===== src/rtl/alu_pkg.sv =====
// Opcode constants and sequencer state encoding, shared by the sequencer and the ALU.
// Opcode values follow the instruction-set numbering: load=0 through not=18.
package alu_pkg;

    localparam int OPC_W = 5;
    localparam int REG_W = 4;

    localparam logic [OPC_W-1:0] OP_LOAD  = 5'd0;
    localparam logic [OPC_W-1:0] OP_LOADI = 5'd1;
    localparam logic [OPC_W-1:0] OP_STORE = 5'd2;
    localparam logic [OPC_W-1:0] OP_ADD   = 5'd3;
    localparam logic [OPC_W-1:0] OP_SUB   = 5'd4;
    localparam logic [OPC_W-1:0] OP_AND   = 5'd5;
    localparam logic [OPC_W-1:0] OP_OR    = 5'd6;
    localparam logic [OPC_W-1:0] OP_SHR   = 5'd7;
    localparam logic [OPC_W-1:0] OP_SHRA  = 5'd8;
    localparam logic [OPC_W-1:0] OP_SHL   = 5'd9;
    localparam logic [OPC_W-1:0] OP_ROR   = 5'd10;
    localparam logic [OPC_W-1:0] OP_ROL   = 5'd11;
    localparam logic [OPC_W-1:0] OP_ADDI  = 5'd12;
    localparam logic [OPC_W-1:0] OP_ANDI  = 5'd13;
    localparam logic [OPC_W-1:0] OP_ORI   = 5'd14;
    localparam logic [OPC_W-1:0] OP_MUL   = 5'd15;
    localparam logic [OPC_W-1:0] OP_DIV   = 5'd16;
    localparam logic [OPC_W-1:0] OP_NEG   = 5'd17;
    localparam logic [OPC_W-1:0] OP_NOT   = 5'd18;

    typedef enum logic [2:0] {
        S_IDLE = 3'd0,
        S_DEC  = 3'd1,
        S_LDY  = 3'd2,
        S_EXE  = 3'd3,
        S_WLO  = 3'd4,
        S_WHI  = 3'd5,
        S_FIN  = 3'd6
    } state_t;

endpackage


===== src/rtl/instr_decoder.sv =====
// Combinational split of an instruction word into fields, legality and operand-class flags.
// Zero latency; no handshake of its own.
module instr_decoder
    import alu_pkg::*;
#(
    parameter int DATA_W = 32,
    parameter int IMM_W  = 19
) (
    input  logic [31:0]       instr,
    output logic [OPC_W-1:0]  opcode,
    output logic [REG_W-1:0]  ra,
    output logic [REG_W-1:0]  rb,
    output logic [REG_W-1:0]  rc,
    output logic [DATA_W-1:0] imm_ext,
    output logic              legal,
    output logic              is_wide,
    output logic              is_imm,
    output logic              is_unary
);

    assign opcode  = instr[31:27];
    assign ra      = instr[26:23];
    assign rb      = instr[22:19];
    assign rc      = instr[18:15];
    assign imm_ext = {{(DATA_W-IMM_W){instr[IMM_W-1]}}, instr[IMM_W-1:0]};

    always_comb begin
        legal    = 1'b0;
        is_wide  = 1'b0;
        is_imm   = 1'b0;
        is_unary = 1'b0;
        case (opcode)
            // memory ops are handled elsewhere and rejected here
            OP_LOAD, OP_LOADI, OP_STORE: legal = 1'b0;
            OP_ADD, OP_SUB, OP_AND, OP_OR,
            OP_SHR, OP_SHRA, OP_SHL, OP_ROR, OP_ROL: legal = 1'b1;
            OP_ADDI, OP_ANDI, OP_ORI: begin
                legal  = 1'b1;
                is_imm = 1'b1;
            end
            OP_MUL, OP_DIV: begin
                legal   = 1'b1;
                is_wide = 1'b1;
            end
            OP_NEG, OP_NOT: begin
                legal    = 1'b1;
                is_unary = 1'b1;
            end
            default: legal = 1'b0;
        endcase
    end

endmodule


===== src/rtl/alu_sequencer.sv =====
// Multi-cycle control sequencer driving register file, ALU and Z/LO/HI for one instruction.
// Done 5 cycles after accept (6 for mul/div, 2 for illegal); instr_ready only in IDLE.
module alu_sequencer
    import alu_pkg::*;
#(
    parameter int DATA_W = 32,
    parameter int IMM_W  = 19
) (
    input  logic              clk,
    input  logic              clr,
    input  logic              instr_valid,
    output logic              instr_ready,
    input  logic [31:0]       instr,
    output logic [REG_W-1:0]  rf_raddr,
    output logic              y_load,
    output logic              b_sel_imm,
    output logic [DATA_W-1:0] imm_out,
    output logic [OPC_W-1:0]  alu_opcode,
    output logic              z_load,
    output logic              z_lo_out,
    output logic              z_hi_out,
    output logic              rf_we,
    output logic [REG_W-1:0]  rf_waddr,
    output logic              lo_we,
    output logic              hi_we,
    output logic              inc_pc,
    output logic              done,
    output logic              illegal
);

    state_t             state, state_nxt;
    logic [31:0]        instr_q;
    logic [OPC_W-1:0]   opcode;
    logic [REG_W-1:0]   ra, rb, rc;
    logic [DATA_W-1:0]  imm_ext;
    logic               legal, is_wide, is_imm, is_unary;

    instr_decoder #(
        .DATA_W (DATA_W),
        .IMM_W  (IMM_W)
    ) u_dec (
        .instr    (instr_q),
        .opcode   (opcode),
        .ra       (ra),
        .rb       (rb),
        .rc       (rc),
        .imm_ext  (imm_ext),
        .legal    (legal),
        .is_wide  (is_wide),
        .is_imm   (is_imm),
        .is_unary (is_unary)
    );

    always_ff @(posedge clk or negedge clr) begin
        if (!clr) begin
            instr_q <= '0;
        end else if (instr_valid && instr_ready) begin
            instr_q <= instr;
        end
    end

    always_ff @(posedge clk or negedge clr) begin
        if (!clr) begin
            state <= S_IDLE;
        end else begin
            state <= state_nxt;
        end
    end

    always_comb begin
        state_nxt = state;
        case (state)
            S_IDLE:  if (instr_valid) state_nxt = S_DEC;
            S_DEC:   state_nxt = legal ? S_LDY : S_FIN;
            S_LDY:   state_nxt = S_EXE;
            S_EXE:   state_nxt = S_WLO;
            S_WLO:   state_nxt = is_wide ? S_WHI : S_FIN;
            S_WHI:   state_nxt = S_FIN;
            S_FIN:   state_nxt = S_IDLE;
            default: state_nxt = S_IDLE;
        endcase
    end

    // Cleared latch makes imm_out read zero after reset until the first accept.
    assign imm_out = imm_ext;

    always_comb begin
        instr_ready = 1'b0;
        rf_raddr    = '0;
        y_load      = 1'b0;
        b_sel_imm   = 1'b0;
        alu_opcode  = '0;
        z_load      = 1'b0;
        z_lo_out    = 1'b0;
        z_hi_out    = 1'b0;
        rf_we       = 1'b0;
        rf_waddr    = '0;
        lo_we       = 1'b0;
        hi_we       = 1'b0;
        inc_pc      = 1'b0;
        done        = 1'b0;
        illegal     = 1'b0;
        case (state)
            S_IDLE: instr_ready = 1'b1;
            S_LDY: begin
                rf_raddr   = rb;
                y_load     = 1'b1;
                alu_opcode = opcode;
            end
            S_EXE: begin
                alu_opcode = opcode;
                z_load     = 1'b1;
                if (is_imm) begin
                    b_sel_imm = 1'b1;
                end else if (is_unary) begin
                    rf_raddr = rb;
                end else begin
                    rf_raddr = rc;
                end
            end
            S_WLO: begin
                alu_opcode = opcode;
                z_lo_out   = 1'b1;
                if (is_wide) begin
                    lo_we = 1'b1;
                end else begin
                    rf_we    = 1'b1;
                    rf_waddr = ra;
                end
            end
            S_WHI: begin
                alu_opcode = opcode;
                z_hi_out   = 1'b1;
                hi_we      = 1'b1;
            end
            S_FIN: begin
                done    = 1'b1;
                inc_pc  = 1'b1;
                illegal = ~legal;
            end
            default: ;
        endcase
    end

endmodule


===== config.mk =====
export PLATFORM = asap7
export DESIGN_NAME = alu_sequencer
export DESIGN_NICKNAME = d
export VERILOG_FILES = /design/src/rtl/alu_pkg.sv /design/src/rtl/instr_decoder.sv /design/src/rtl/alu_sequencer.sv
export SDC_FILE = /design/constraint.sdc
export NUM_CORES = 1
export LEC_CHECK = 0
export BUFFER_PORTS_ARGS = -buffer_cell BUFx2_ASAP7_75t_R
export CAP_MARGIN = 20
export CORE_UTILIZATION = 24
export CORNER = WC
export CTS_CLUSTER_SIZE = 40
export DETAILED_ROUTE_END_ITERATION = 6
export PLACE_DENSITY_LB_ADDON = 0.08
export RECOVER_POWER = 50
export SETUP_SLACK_MARGIN = 20.0
export SLEW_MARGIN = 0
export SYNTH_ARGS = -nofsm -noshare
export SYNTH_HDL_FRONTEND = slang
export SYNTH_SLANG_ARGS = --single-unit

===== constraint.sdc =====
# times in ps, capacitances in fF
create_clock -name clk -period 440 [get_ports clk]
set_input_delay 22 -clock clk [delete_from_list [all_inputs] [get_ports clk]]
set_output_delay 22 -clock clk [all_outputs]
set_load 0.5 [all_outputs]

== Word level (Yosys, flattened, before mapping) ==
Cells that the tools add are included.

* Output and inout bits: 57
* Bits of input ports: 35
* Logic and storage cells: 60
* Flip-flop bits (word level): 35

* Equal/unequal tests: 23
* Bitwise logic cells: 1
* Reductions and logical operators: 7
* Mux-type cells: 27

{| class="wikitable"
|+ Operators with widths
! cell !! count
|-
| == test 5 x 4 -> 1 bit, second input constant || 8
|-
| == test 5 x 3 -> 1 bit, second input constant || 4
|-
| case mux 3 bit (6 select lines) || 1
|-
| two-way mux 1 bit || 17
|-
| two-way mux 4 bit || 4
|-
| OR reduction 16 bit || 1
|-
| == test 5 bit, second input constant || 3
|-
| == test 3 bit, second input constant || 3
|-
| case mux 4 bit (2 select lines) || 1
|-
| == test 3 x 2 -> 1 bit, second input constant || 2
|-
| two-way mux 3 bit || 2
|-
| == test 5 x 2 -> 1 bit, second input constant || 1
|-
| two-way mux 5 bit || 1
|-
| OR reduction 2 bit || 2
|-
| OR reduction 4 bit || 1
|-
| == test 3 x 1 -> 1 bit, second input constant || 1
|-
| zero test 3 bit || 1
|-
| OR reduction 3 bit || 1
|-
| two-way mux 2 bit || 1
|-
| != test 2 bit, second input constant || 1
|-
| logical AND 1 bit || 1
|-
| NOT 1 bit || 1
|}

== Logic depth before layout (Yosys ltp) ==
Gate-level depths: netlist of the first run.

* Depth in word-level cells: 6
* Gate-level depth with buffers: 7
* Gate-level depth less buffers: 4

== By module ==
A second synthesis of the first run with hierarchy kept.

* Cell total of the unflattened synthesis: 254
* Area, all modules: 31.230 um2

{| class="wikitable"
|+ By module, submodules not included
! module !! area an instance (um2) !! times used !! cells an instance !! sequential area each (um2)
|-
| alu_sequencer || 26.419 || 1 || 192 || 13.268
|-
| instr_decoder || 4.811 || 1 || 62 || 0.000
|}

== Least setup slack after synthesis of the first run ==
Ideal clock, no wire load.

* Kind: register to output
* Start point: register instr_q[29]
* End point: output port rf_raddr[0]
* Arrival: 328.6 ps
* Path buffers: 1
* Cell stages (with the launch flop): 6
* Required time: 418.0 ps
* Path slack: 89.4 ps
* Cell sequence: DFFASRHQNx1 NOR2x1 OA211x2 OR5x1 BUFx6f OAI22x1

* Longest elaborated chain between the ends: 6
* Elaborated cells between the ends (all ways): 12
* Those cells by class: eq/ne (5); mux (5); reduce/logical (2)

{| class="wikitable"
|+ RTL lines
! what !! RTL line !! RTL
|-
| start: declaration || alu_sequencer.sv:32 || <nowiki>logic [31:0] instr_q;</nowiki>
|-
| start signal: assignment || alu_sequencer.sv:58 || <nowiki>instr_q <= instr;</nowiki>
|-
| == test 5 bit || instr_decoder.sv:32 || <nowiki>case (opcode)</nowiki>
|-
| OR reduction 2 bit || n/a ||
|-
| two-way mux 1 bit || instr_decoder.sv:32 ||
|-
| two-way mux 4 bit || alu_sequencer.sv:115 || <nowiki>end else if (is_unary) begin</nowiki>
|-
| two-way mux 4 bit * || alu_sequencer.sv:113 || <nowiki>if (is_imm) begin</nowiki>
|-
| case mux 4 bit (2 select lines) * || alu_sequencer.sv:103 || <nowiki>case (state)</nowiki>
|-
| end: declaration || alu_sequencer.sv:14 || <nowiki>output logic [REG_W-1:0] rf_raddr,</nowiki>
|}

Mark *: on every way between the ends. The rest lies on a longest branch, timed or not.

== Worst setup path after layout of the first run ==
* Start point: register instr_q[28]
* End point: output port rf_waddr[0]

* Longest elaborated chain between the ends: 5
* Elaborated cells between the ends (all ways): 6
* Those cells by class: eq/ne (2); mux (3); reduce/logical (1)

{| class="wikitable"
|+ RTL lines
! what !! RTL line !! RTL
|-
| == test 5 x 4 -> 1 bit / == test 5 bit (equally long branches) || instr_decoder.sv:32 ||
|-
| OR reduction 2 bit * || instr_decoder.sv:32 ||
|-
| two-way mux 1 bit * || instr_decoder.sv:32 ||
|-
| two-way mux 4 bit * || alu_sequencer.sv:124 || <nowiki>if (is_wide) begin</nowiki>
|-
| two-way mux 4 bit * || alu_sequencer.sv:103 ||
|-
| end: declaration || alu_sequencer.sv:23 || <nowiki>output logic [REG_W-1:0] rf_waddr,</nowiki>
|}

Marked as above.

==> results of run 1 <==
[metrics by stage]
step                cells  setup slack (ps)  hold slack (ps)
floorplan             254             89.42           -6.248
global placement      385             48.35            58.04
detailed placement    385             44.36            58.65
CTS                   464            -25.92            3.968
global route          464            -38.36            2.136
finish                464            -17.75            5.291
[flip-flops by register name, summed over array words and instances, names as in the netlist]
register and cells:
instr_q 32, state 3
[cell families (layout without fill, tap and decap cells)]
family	Yosys count	after routing	synth area share
flip-flops	35	35	0.4481
buffers and inverters	76	206	0.1984
other	1	35	0.001477
XOR/XNOR	3	3	0.01674
AO/OA/AOI/OAI	44	44	0.1448
AND/OR/NAND/NOR	61	61	0.1905
[Yosys cell counts (all sizes together), types with 2 or more instances]
library cell	instances	area (sq um)
AO21	34	2.974
OA211	3	0.3499
AOI21	2	0.2333
AND3	7	0.7290
NOR2	44	3.849
INV	25	1.094
AND2	4	0.4082
OAI22	4	0.5832
BUF	51	4.782
XNOR2	2	0.3208
DFFASRHQN	35	13.27
OR5	2	0.2333
[worst max-delay path, delay by kind of cell (launching register included)]
family / cells / cell delay [ps]
AND/OR/NAND/NOR: 3 / 172
flip-flops: 1 / 111
buffers and inverters: 2 / 74
[worst min-delay path by stage]
stage,end,depth (start not counted)
floorplan,instr_q[0],0
global placement,instr_q[8],2
detailed placement,instr_q[7],2
CTS,instr_q[28],3
global route,instr_q[27],3
finish,instr_q[28],3
[cell usage in the layout, fill, tap and decap left out, types with 3 or more instances in the layout]
| master | count |
|---|---|
| AND3x1 | 6 |
| OAI22x1 | 4 |
| BUFx6f | 3 |
| AND2x2 | 4 |
| AO21x1 | 34 |
| BUFx4 | 5 |
| DFFASRHQNx1 | 35 |
| BUFx3 | 10 |
| OA211x2 | 3 |
| TIEHIx1 | 35 |
| BUFx2 | 162 |
| INVx1 | 25 |
| NOR2x1 | 44 |
[power by group]
part	total (uW)	internal [uW]	switching, uW
Combinational	256	146	109
Clock	50.8	26.9	23.9
Sequential	161	127	33.3
[per-layer routing]
| metal | GRT usage | share of wire |
|---|---|---|
| M2 | 0.1047 | 0.38 |
| M4 | 0.02630 | 0.10 |
| M3 | 0.09572 | 0.45 |
| M6 | 0 | 0 |
| M7 | 0 | 0 |
| M5 | 0.01908 | 0.061 |
[what timing repair did]
| item | in CTS | in global routing |
|---|---|---|
| hold buffers | 63 | 0 |
| setup buffers | 8 | 0 |
| endpoints found under the hold margin | 65 | 0 |
| resized for setup | 10 | 0 |
| pin swaps | 10 | 4 |
| endpoints found under the setup margin | 12 | 11 |
[final cells by class]
| class | count | area, sq um |
|---|---|---|
| sequential | 35 | 13.27 |
| timing repair buffer | 173 | 12.98 |
| inverter | 25 | 1.094 |
| fill | 677 | 77.11 |
| clock buffer | 8 | 0.8602 |
| tie | 35 | 1.531 |
| tap | 80 | 2.333 |
| multi-input combinational | 108 | 10.38 |
==> summary.txt, run 1 <==
Pwr dens -> 11010 nW/um^2
Fin worst setup slack -> -17.75 ps
Synth Register Bits -> 35
Mapped Cells -> 220
Largest net degree at the start of global routing -> 36
Row count -> 40
HPWL after detailed placement -> 509.1 um
Min-delay src -> instr[28]
Crit path largest cell delay -> 111 ps
Fin Clk Skew -> 4.500 ps
Failing checks -> setup timing
Clock Sinks -> 35
Worst EP arrival -> 436 ps
CP required -> 418 ps
Total Power -> 467.2 uW
Design Area, Final -> 42.44 sq um
Reg2Reg Depth -> 5
Synthesized area -> 29.61 sq um
CTS Root Cell -> BUFx4
Worst-Skew Late Latency -> 78 ps
Layout Area Growth over Synthesis -> 43.33%
IO Pins -> 92
Pre-Repair DR Iteration Count -> 4
Relative slew slack -> 0.2528
Final setup fails -> 10
Initial DRC Count -> 49
Die H -> 13.11 um
Pleak -> 0.4347 uW
Fin nets -> 418
H-tree levels -> 2
Synth warnings -> 1
Worst r2r src -> state[0]
Fin crit period -> 457.8 ps
Antenna Violating Nets Remaining -> 0
Die W -> 13.11 um
Worst Hold Class -> input pin to register
Netlist cell types -> 24
Critical path launch point type -> register
R2r setup slk -> 7 ps
Clock Path Buffers -> 2
Vias -> 2357
Max rail drop VDD -> 3854 uV
Vias in the first global route -> 2357
Crit path max fanout -> 5
Port Buffers -> 91
Async S/R FF share, synth -> 1.000
Remaining Overflow, GRT -> 0
Residual DRC -> 0
Main synth FF type -> DFFASRHQNx1
Die area -> 171.8 sq um
Period Utilization, post-route -> 1.040
Number of diodes -> 0
Max-slew violations -> 0
Clock transition at the registers of the reported paths -> 30 ps
DR WL M4 -> 71 um
Crit path capture -> rf_waddr[0]
Crit-path cells -> BUFx3, AND5x1, OR5x2, NOR2x1, BUFx2
Share of cells above drive strength 1 -> 0.5052
Starting density of the core -> 0.2477
Slowest stage cell, crit path -> DFFASRHQNx1
WL per Instance -> 1.459 um
Number of vias per cell -> 5.080
Routability cong. -> 0.4959
Detail Route M3 WL -> 304 um
Maxcap violations -> 0
Fmax -> 2.185 GHz
Average size of a mapped cell -> 0.1346 sq um
CTS Buf Count -> 5
Routed WL -> 677 um
CTS tree -> done
WS Path Type -> register to output port
Register area share after synthesis -> 0.4481
Fin. Hold Viols -> 0
Core box area -> 119.6 sq um
Final core occ -> 0.3550
Type of destination of the critical path -> output port
Post-DP Area -> 36.32 sq um
First-pass GRT wire length -> 1067 um
RSZ-0062 raised after global routing -> true
M2 wire length -> 259 um
Outcome -> finished with violations
Reg2reg end -> instr_q[28]
Slew @ Worst Pin -> 239.1 ps
Total track usage -> 0.04982
Post-route setup TNS -> -152.6 ps
Worst setup path start -> instr_q[28]
Power figures use the tool's default switching activity.
==> run 2: changes to the inputs <==
Settings changed: CORE_ASPECT_RATIO from default to 1.5, CORE_UTILIZATION 24 to 39.
==> run 2 against run 1 <==
  * The flow still finishes with violations (setup timing)
  * First-iteration DRC count decreased by 47%
  * Final area increased by 0.24%
  * Die area decreased by 33%
  * Largest power group unchanged
  * Clock-buffer cell count decreased by 1
  * Register-to-register slack improved by 36 ps
  * Cell count decreased by 0.22%
  * Total power decreased by 1.1%
==> summary.txt, run 2 (synthesized netlist as in run 1, its figures left out) <==
Outcome -> finished with violations
Failing checks -> setup timing
Fmax -> 2.162 GHz
CTS Buf Count -> 5
Die H -> 12.67 um
Fin nets -> 419
Worst Hold Class -> input pin to asynchronous set/reset pin
Die W -> 9.114 um
Reg2reg end -> instr_q[0]
Max rail drop VDD -> 2468 uV
Fin Clk Skew -> 7.594 ps
Die area -> 115.5 sq um
Largest net degree at the start of global routing -> 37
First-pass GRT wire length -> 978 um
Largest registers -> instr_q: 32 flops, state: 3 flops
Total Power -> 461.8 uW
Worst-Skew Late Latency -> 79 ps
Row count -> 39
Crit path capture -> rf_waddr[2]
Fin crit period -> 462.6 ps
Maxcap violations -> 0
Share of cells above drive strength 1 -> 0.5091
Residual DRC -> 0
Remaining Overflow, GRT -> 0
Pleak -> 0.4353 uW
Largest reg by FF count -> instr_q
RSZ-0062 raised after global routing -> true
Worst setup path start -> instr_q[28]
Max reg flops -> 32
Routability cong. -> 0.5333
Port Buffers -> 91
Routed WL -> 606 um
Most frequent cells in the layout -> BUFx2, NOR2x1, DFFASRHQNx1, TIEHIx1, AO21x1
CTS Root Cell -> BUFx2
Fin. Hold Viols -> 0
Crit path max fanout -> 5
Relative slew slack -> 0.2513
Number of diodes -> 0
Slew @ Worst Pin -> 239.6 ps
Antenna Violating Nets Remaining -> 0
Clock Sinks -> 35
Pre-Repair DR Iteration Count -> 4
Pwr dens -> 10860 nW/um^2
Max-slew violations -> 0
H-tree levels -> 2
Vias in the first global route -> 2312
Reg2Reg Depth -> 6
WS Path Type -> register to output port
R2r setup slk -> 43 ps
Core box area -> 74.49 sq um
Starting density of the core -> 0.3975
Worst Hold Margin -> 3.510 ps
CTS tree -> done
Layout Area Growth over Synthesis -> 43.67%
Final setup fails -> 10
Period Utilization, post-route -> 1.051
HPWL after detailed placement -> 432.9 um
Number of vias per cell -> 5.058
Type of destination of the critical path -> output port
Total track usage -> 0.06672
Clock transition at the registers of the reported paths -> 49 ps
CP required -> 418 ps
Fillcell total -> 450
Vias -> 2342
IO Pins -> 92
Worst EP arrival -> 441 ps
Most common cell after layout, fill and taps aside -> BUFx2
Fin worst setup slack -> -22.57 ps
Worst r2r src -> state[0]
Initial DRC Count -> 26
WL per Instance -> 1.309 um
Clock Path Buffers -> 2
Critical path launch point type -> register
## run 2: cell types whose count changed in the layout (fill, tap and decap cells not counted), sizes merged
cell | before | now
INV | 25 | 26
## run 2: repair_timing
item                                    4_1_cts  5_1_grt
pin swaps                                    13        8
hold endpoints to repair                     67        0
hold buffers                                 65        0
setup buffers                                 8        2
resized for setup                            16        2
endpoints found under the setup margin       12       11
## run 2: cell type report
| cell class | count | area (sq um) | area share |
|---|---|---|---|
| sequential | 35 | 13.27 | 0.3119 |
| clock inverter | 1 | 0.08748 | 0.002056 |
| inverter | 25 | 1.094 | 0.02570 |
| multi-input combinational | 108 | 10.61 | 0.2495 |
| tap | 78 | 2.274 | 0.05346 |
| tie | 35 | 1.531 | 0.03598 |
| timing repair buffer | 174 | 12.96 | 0.3047 |
| clock buffer | 7 | 0.7144 | 0.01679 |
## run 2: worst max-delay path, cell delays in order (launching register included)
cell         delay [ps]
DFFASRHQNx1         117
BUFx3                46
AND5x2               40
OR5x1               105
NOR2x1               25
BUFx3                29
## run 2: worst min-delay path by stage
stage | endpoint | slack [ps] | cells after the start
finish | state[2] | 4 | 2
global route | instr_q[25] | 5 | 2
CTS | instr_q[0] | 6 | 2
detailed placement | instr_q[29] | 58 | 2
global placement | instr_q[1] | 58 | 2
floorplan | instr_q[0] | -6 | 0
## run 2: where the power goes
part	internal, uW	switching [uW]
sequential	127	31.5
combinational	145	111
clock	21.9	25.1
## run 2: per-layer routing
layer  vias to the layer above  GRT usage  routed length (um)
M5                           0    0.03405                  36
M4                          51    0.03227                  68
M7                           -          0                   0
M3                         135     0.1364                 296
M2                        1210     0.1254                 204
M1                         946          -                   -
M6                           0          0                   0
## run 2: metrics by stage
stage / utilization / TNS, ps / worst slack (ps) / area (sq um) / instances
final: 0.5711 / -188.4 / -22.57 / 42.54 / 463
after global routing: 0.5711 / -404.1 / -45.08 / 42.54 / 463
after CTS: 0.5698 / -229.6 / -24.81 / 42.44 / 461
after detailed placement: 0.4823 / 0 / 52.48 / 35.93 / 380
after global placement: 0.4823 / 0 / 53.85 / 35.93 / 380
after floorplan: - / 0 / 89.42 / 31.10 / 254
==> run 3: changes to the inputs <==
Settings changed: ABC_CLOCK_PERIOD_IN_PS from default to 440, CORE_UTILIZATION 39 to 45, SLEW_MARGIN 0 to 20.
==> run 3 against run 2 <==
  * The run still ends with setup timing unresolved
  * Combinational power hardly changed
  * First-iteration DRC count rose to 2.6 times the previous value
  * Setup slack lost 6.5 ps
  * Cell count increased by 0.22%
  * Final area is 0.58% higher
  * Via count increased by 2.2%
  * Critical path type unchanged
  * Critical endpoint unchanged
  * Largest power group unchanged
  * Highest routed layer unchanged
==> summary.txt, run 3 (synthesized netlist as in run 1, its figures left out) <==
Outcome -> finished with violations
Failing checks -> setup timing
Port Buffers -> 91
Post-DP Area -> 35.72 sq um
Final setup fails -> 10
Largest net degree at the start of global routing -> 43
Type of destination of the critical path -> output port
H-tree levels -> 2
Share of cells above drive strength 1 -> 0.5179
Fin Clk Skew -> 6.735 ps
WS Path Type -> register to output port
Crit path max fanout -> 5
CTS Buf Count -> 5
Die area -> 102.9 sq um
Starting density of the core -> 0.4624
Remaining Overflow, GRT -> 0
Most common cell after layout, fill and taps aside -> BUFx2
Fin crit period -> 469.0 ps
CTS Root Cell -> BUFx2
Antenna Violating Nets Remaining -> 0
Multi-input logic area -> 10.56 sq um
CTS tree -> done
Largest reg by FF count -> instr_q
Max reg flops -> 32
Slew @ Worst Pin -> 121.3 ps
Vias in the first global route -> 2416
Maxcap violations -> 0
CP required -> 418 ps
CP most frequent cell -> BUFx3
Post-route setup TNS -> -266.8 ps
Pre-Repair DR Iteration Count -> 5
WL per Instance -> 1.325 um
Core box area -> 64.04 sq um
RSZ-0062 raised after global routing -> true
Relative slew slack -> 0.6209
Clock transition at the registers of the reported paths -> 53 ps
Layout Area Growth over Synthesis -> 44.51%
Fillcell total -> 369
HPWL after detailed placement -> 419.3 um
Slowest stage cell, crit path -> DFFASRHQNx1
Row count -> 36
Max-slew violations -> 0
Fin. Hold Viols -> 0
Fin nets -> 426
Worst-Skew Late Latency -> 76 ps
Fin worst setup slack -> -29.04 ps
Die H -> 11.94 um
Routed WL -> 615 um
Design Area, Final -> 42.79 sq um
Worst Hold Class -> input pin to register
Most frequent cells in the layout -> BUFx2, NOR2x1, DFFASRHQNx1, TIEHIx1, AO21x1
Initial DRC Count -> 67
Die W -> 8.623 um
Clock Sinks -> 35
Vias -> 2394
Worst Hold Margin -> 17.29 ps
DP Cell Count -> 374
Largest registers -> instr_q: 32 flops, state: 3 flops
Period Utilization, post-route -> 1.066
Residual DRC -> 0
Pleak -> 0.4386 uW
Routability cong. -> 0.5542
Sequential Area -> 13.27 sq um
Buf+Inv Stages, Crit Path -> 2
Crit path largest cell delay -> 126 ps
Worst EP arrival -> 447 ps
Max rail drop VDD -> 2178 uV
Non-Filler Instances -> 464
Fmax -> 2.132 GHz
IO Pins -> 92
Crit-path cells -> BUFx3, AND5x2, OR5x1, NOR2x1, BUFx3
Pwr dens -> 10800 nW/um^2
Number of diodes -> 0
Critical path launch point type -> register
First-pass GRT wire length -> 992 um
Number of vias per cell -> 5.159
Cell family with most CP delay -> simple AND/OR/NAND/NOR gates
Clock Path Buffers -> 2
Total track usage -> 0.07439
run 3: cell count changes in the layout (fill, tap and decap cells not counted), sizes merged:
cell  before  now
BUF      181  188
run 3: layout make-up:
type / instances / area share
repair buffers: 181 / 0.3158
flip-flops and latches: 35 / 0.3101
multi-input cells: 108 / 0.2467
well taps: 72 / 0.04906
tie cells: 35 / 0.03578
inverters: 25 / 0.02555
clock buffers: 7 / 0.01499
clock inverters: 1 / 0.002044
run 3: power by group:
part | total (uW) | internal (uW) | switching [uW]
Clock | 43.9 | 19.2 | 24.7
Sequential | 162 | 127 | 35.0
Combinational | 256 | 148 | 109
Total | 462 | 294 | 168
run 3: final timing paths:
kind / startpoint / end / slack, ps / cells after the start
max: instr_q[28] / rf_waddr[2] / -29 / 5
min: instr[8] / instr_q[8] / 17 / 4
max reg2reg: state[0] / instr_q[12] / 44 / 6
min reg2reg: instr_q[0] / instr_q[0] / 112 / 2
max in group asynchronous: clr / state[0] / 268 / 6
min in group asynchronous: clr / instr_q[9] / 27 / 5
run 3: per-stage QoR:
stage | power (uW) | setup WS, ps | util
6_report | 462.2 | -29.04 | 0.6683
5_1_grt | 483.8 | -46.76 | 0.6683
4_1_cts | 459.9 | -29.10 | 0.6578
3_5_place_dp | 394.3 | 43.19 | 0.5578
3_3_place_gp | 393.3 | 44.96 | 0.5578
2_1_floorplan | 368.9 | 89.42 | -
run 3: repair_timing:
action                                  in CTS  in global routing
hold endpoints to repair                    67                 19
endpoints found under the setup margin      11                 12
setup buffers                                7                  4
hold buffers                                65                  4
pin swaps                                   12                  6
resized for setup                           18                  0
run 3: per-layer routing:
layer,track usage,wire (um)
M7,0,0
M2,0.1291,201
M5,0.04093,50
M4,0.03141,63
M3,0.1631,300
M6,0,0
run 3: tightest hold or removal path, stage by stage:
cell and delay (ps):
BUFx2 23, BUFx2 26, BUFx2 26, AO21x1 30
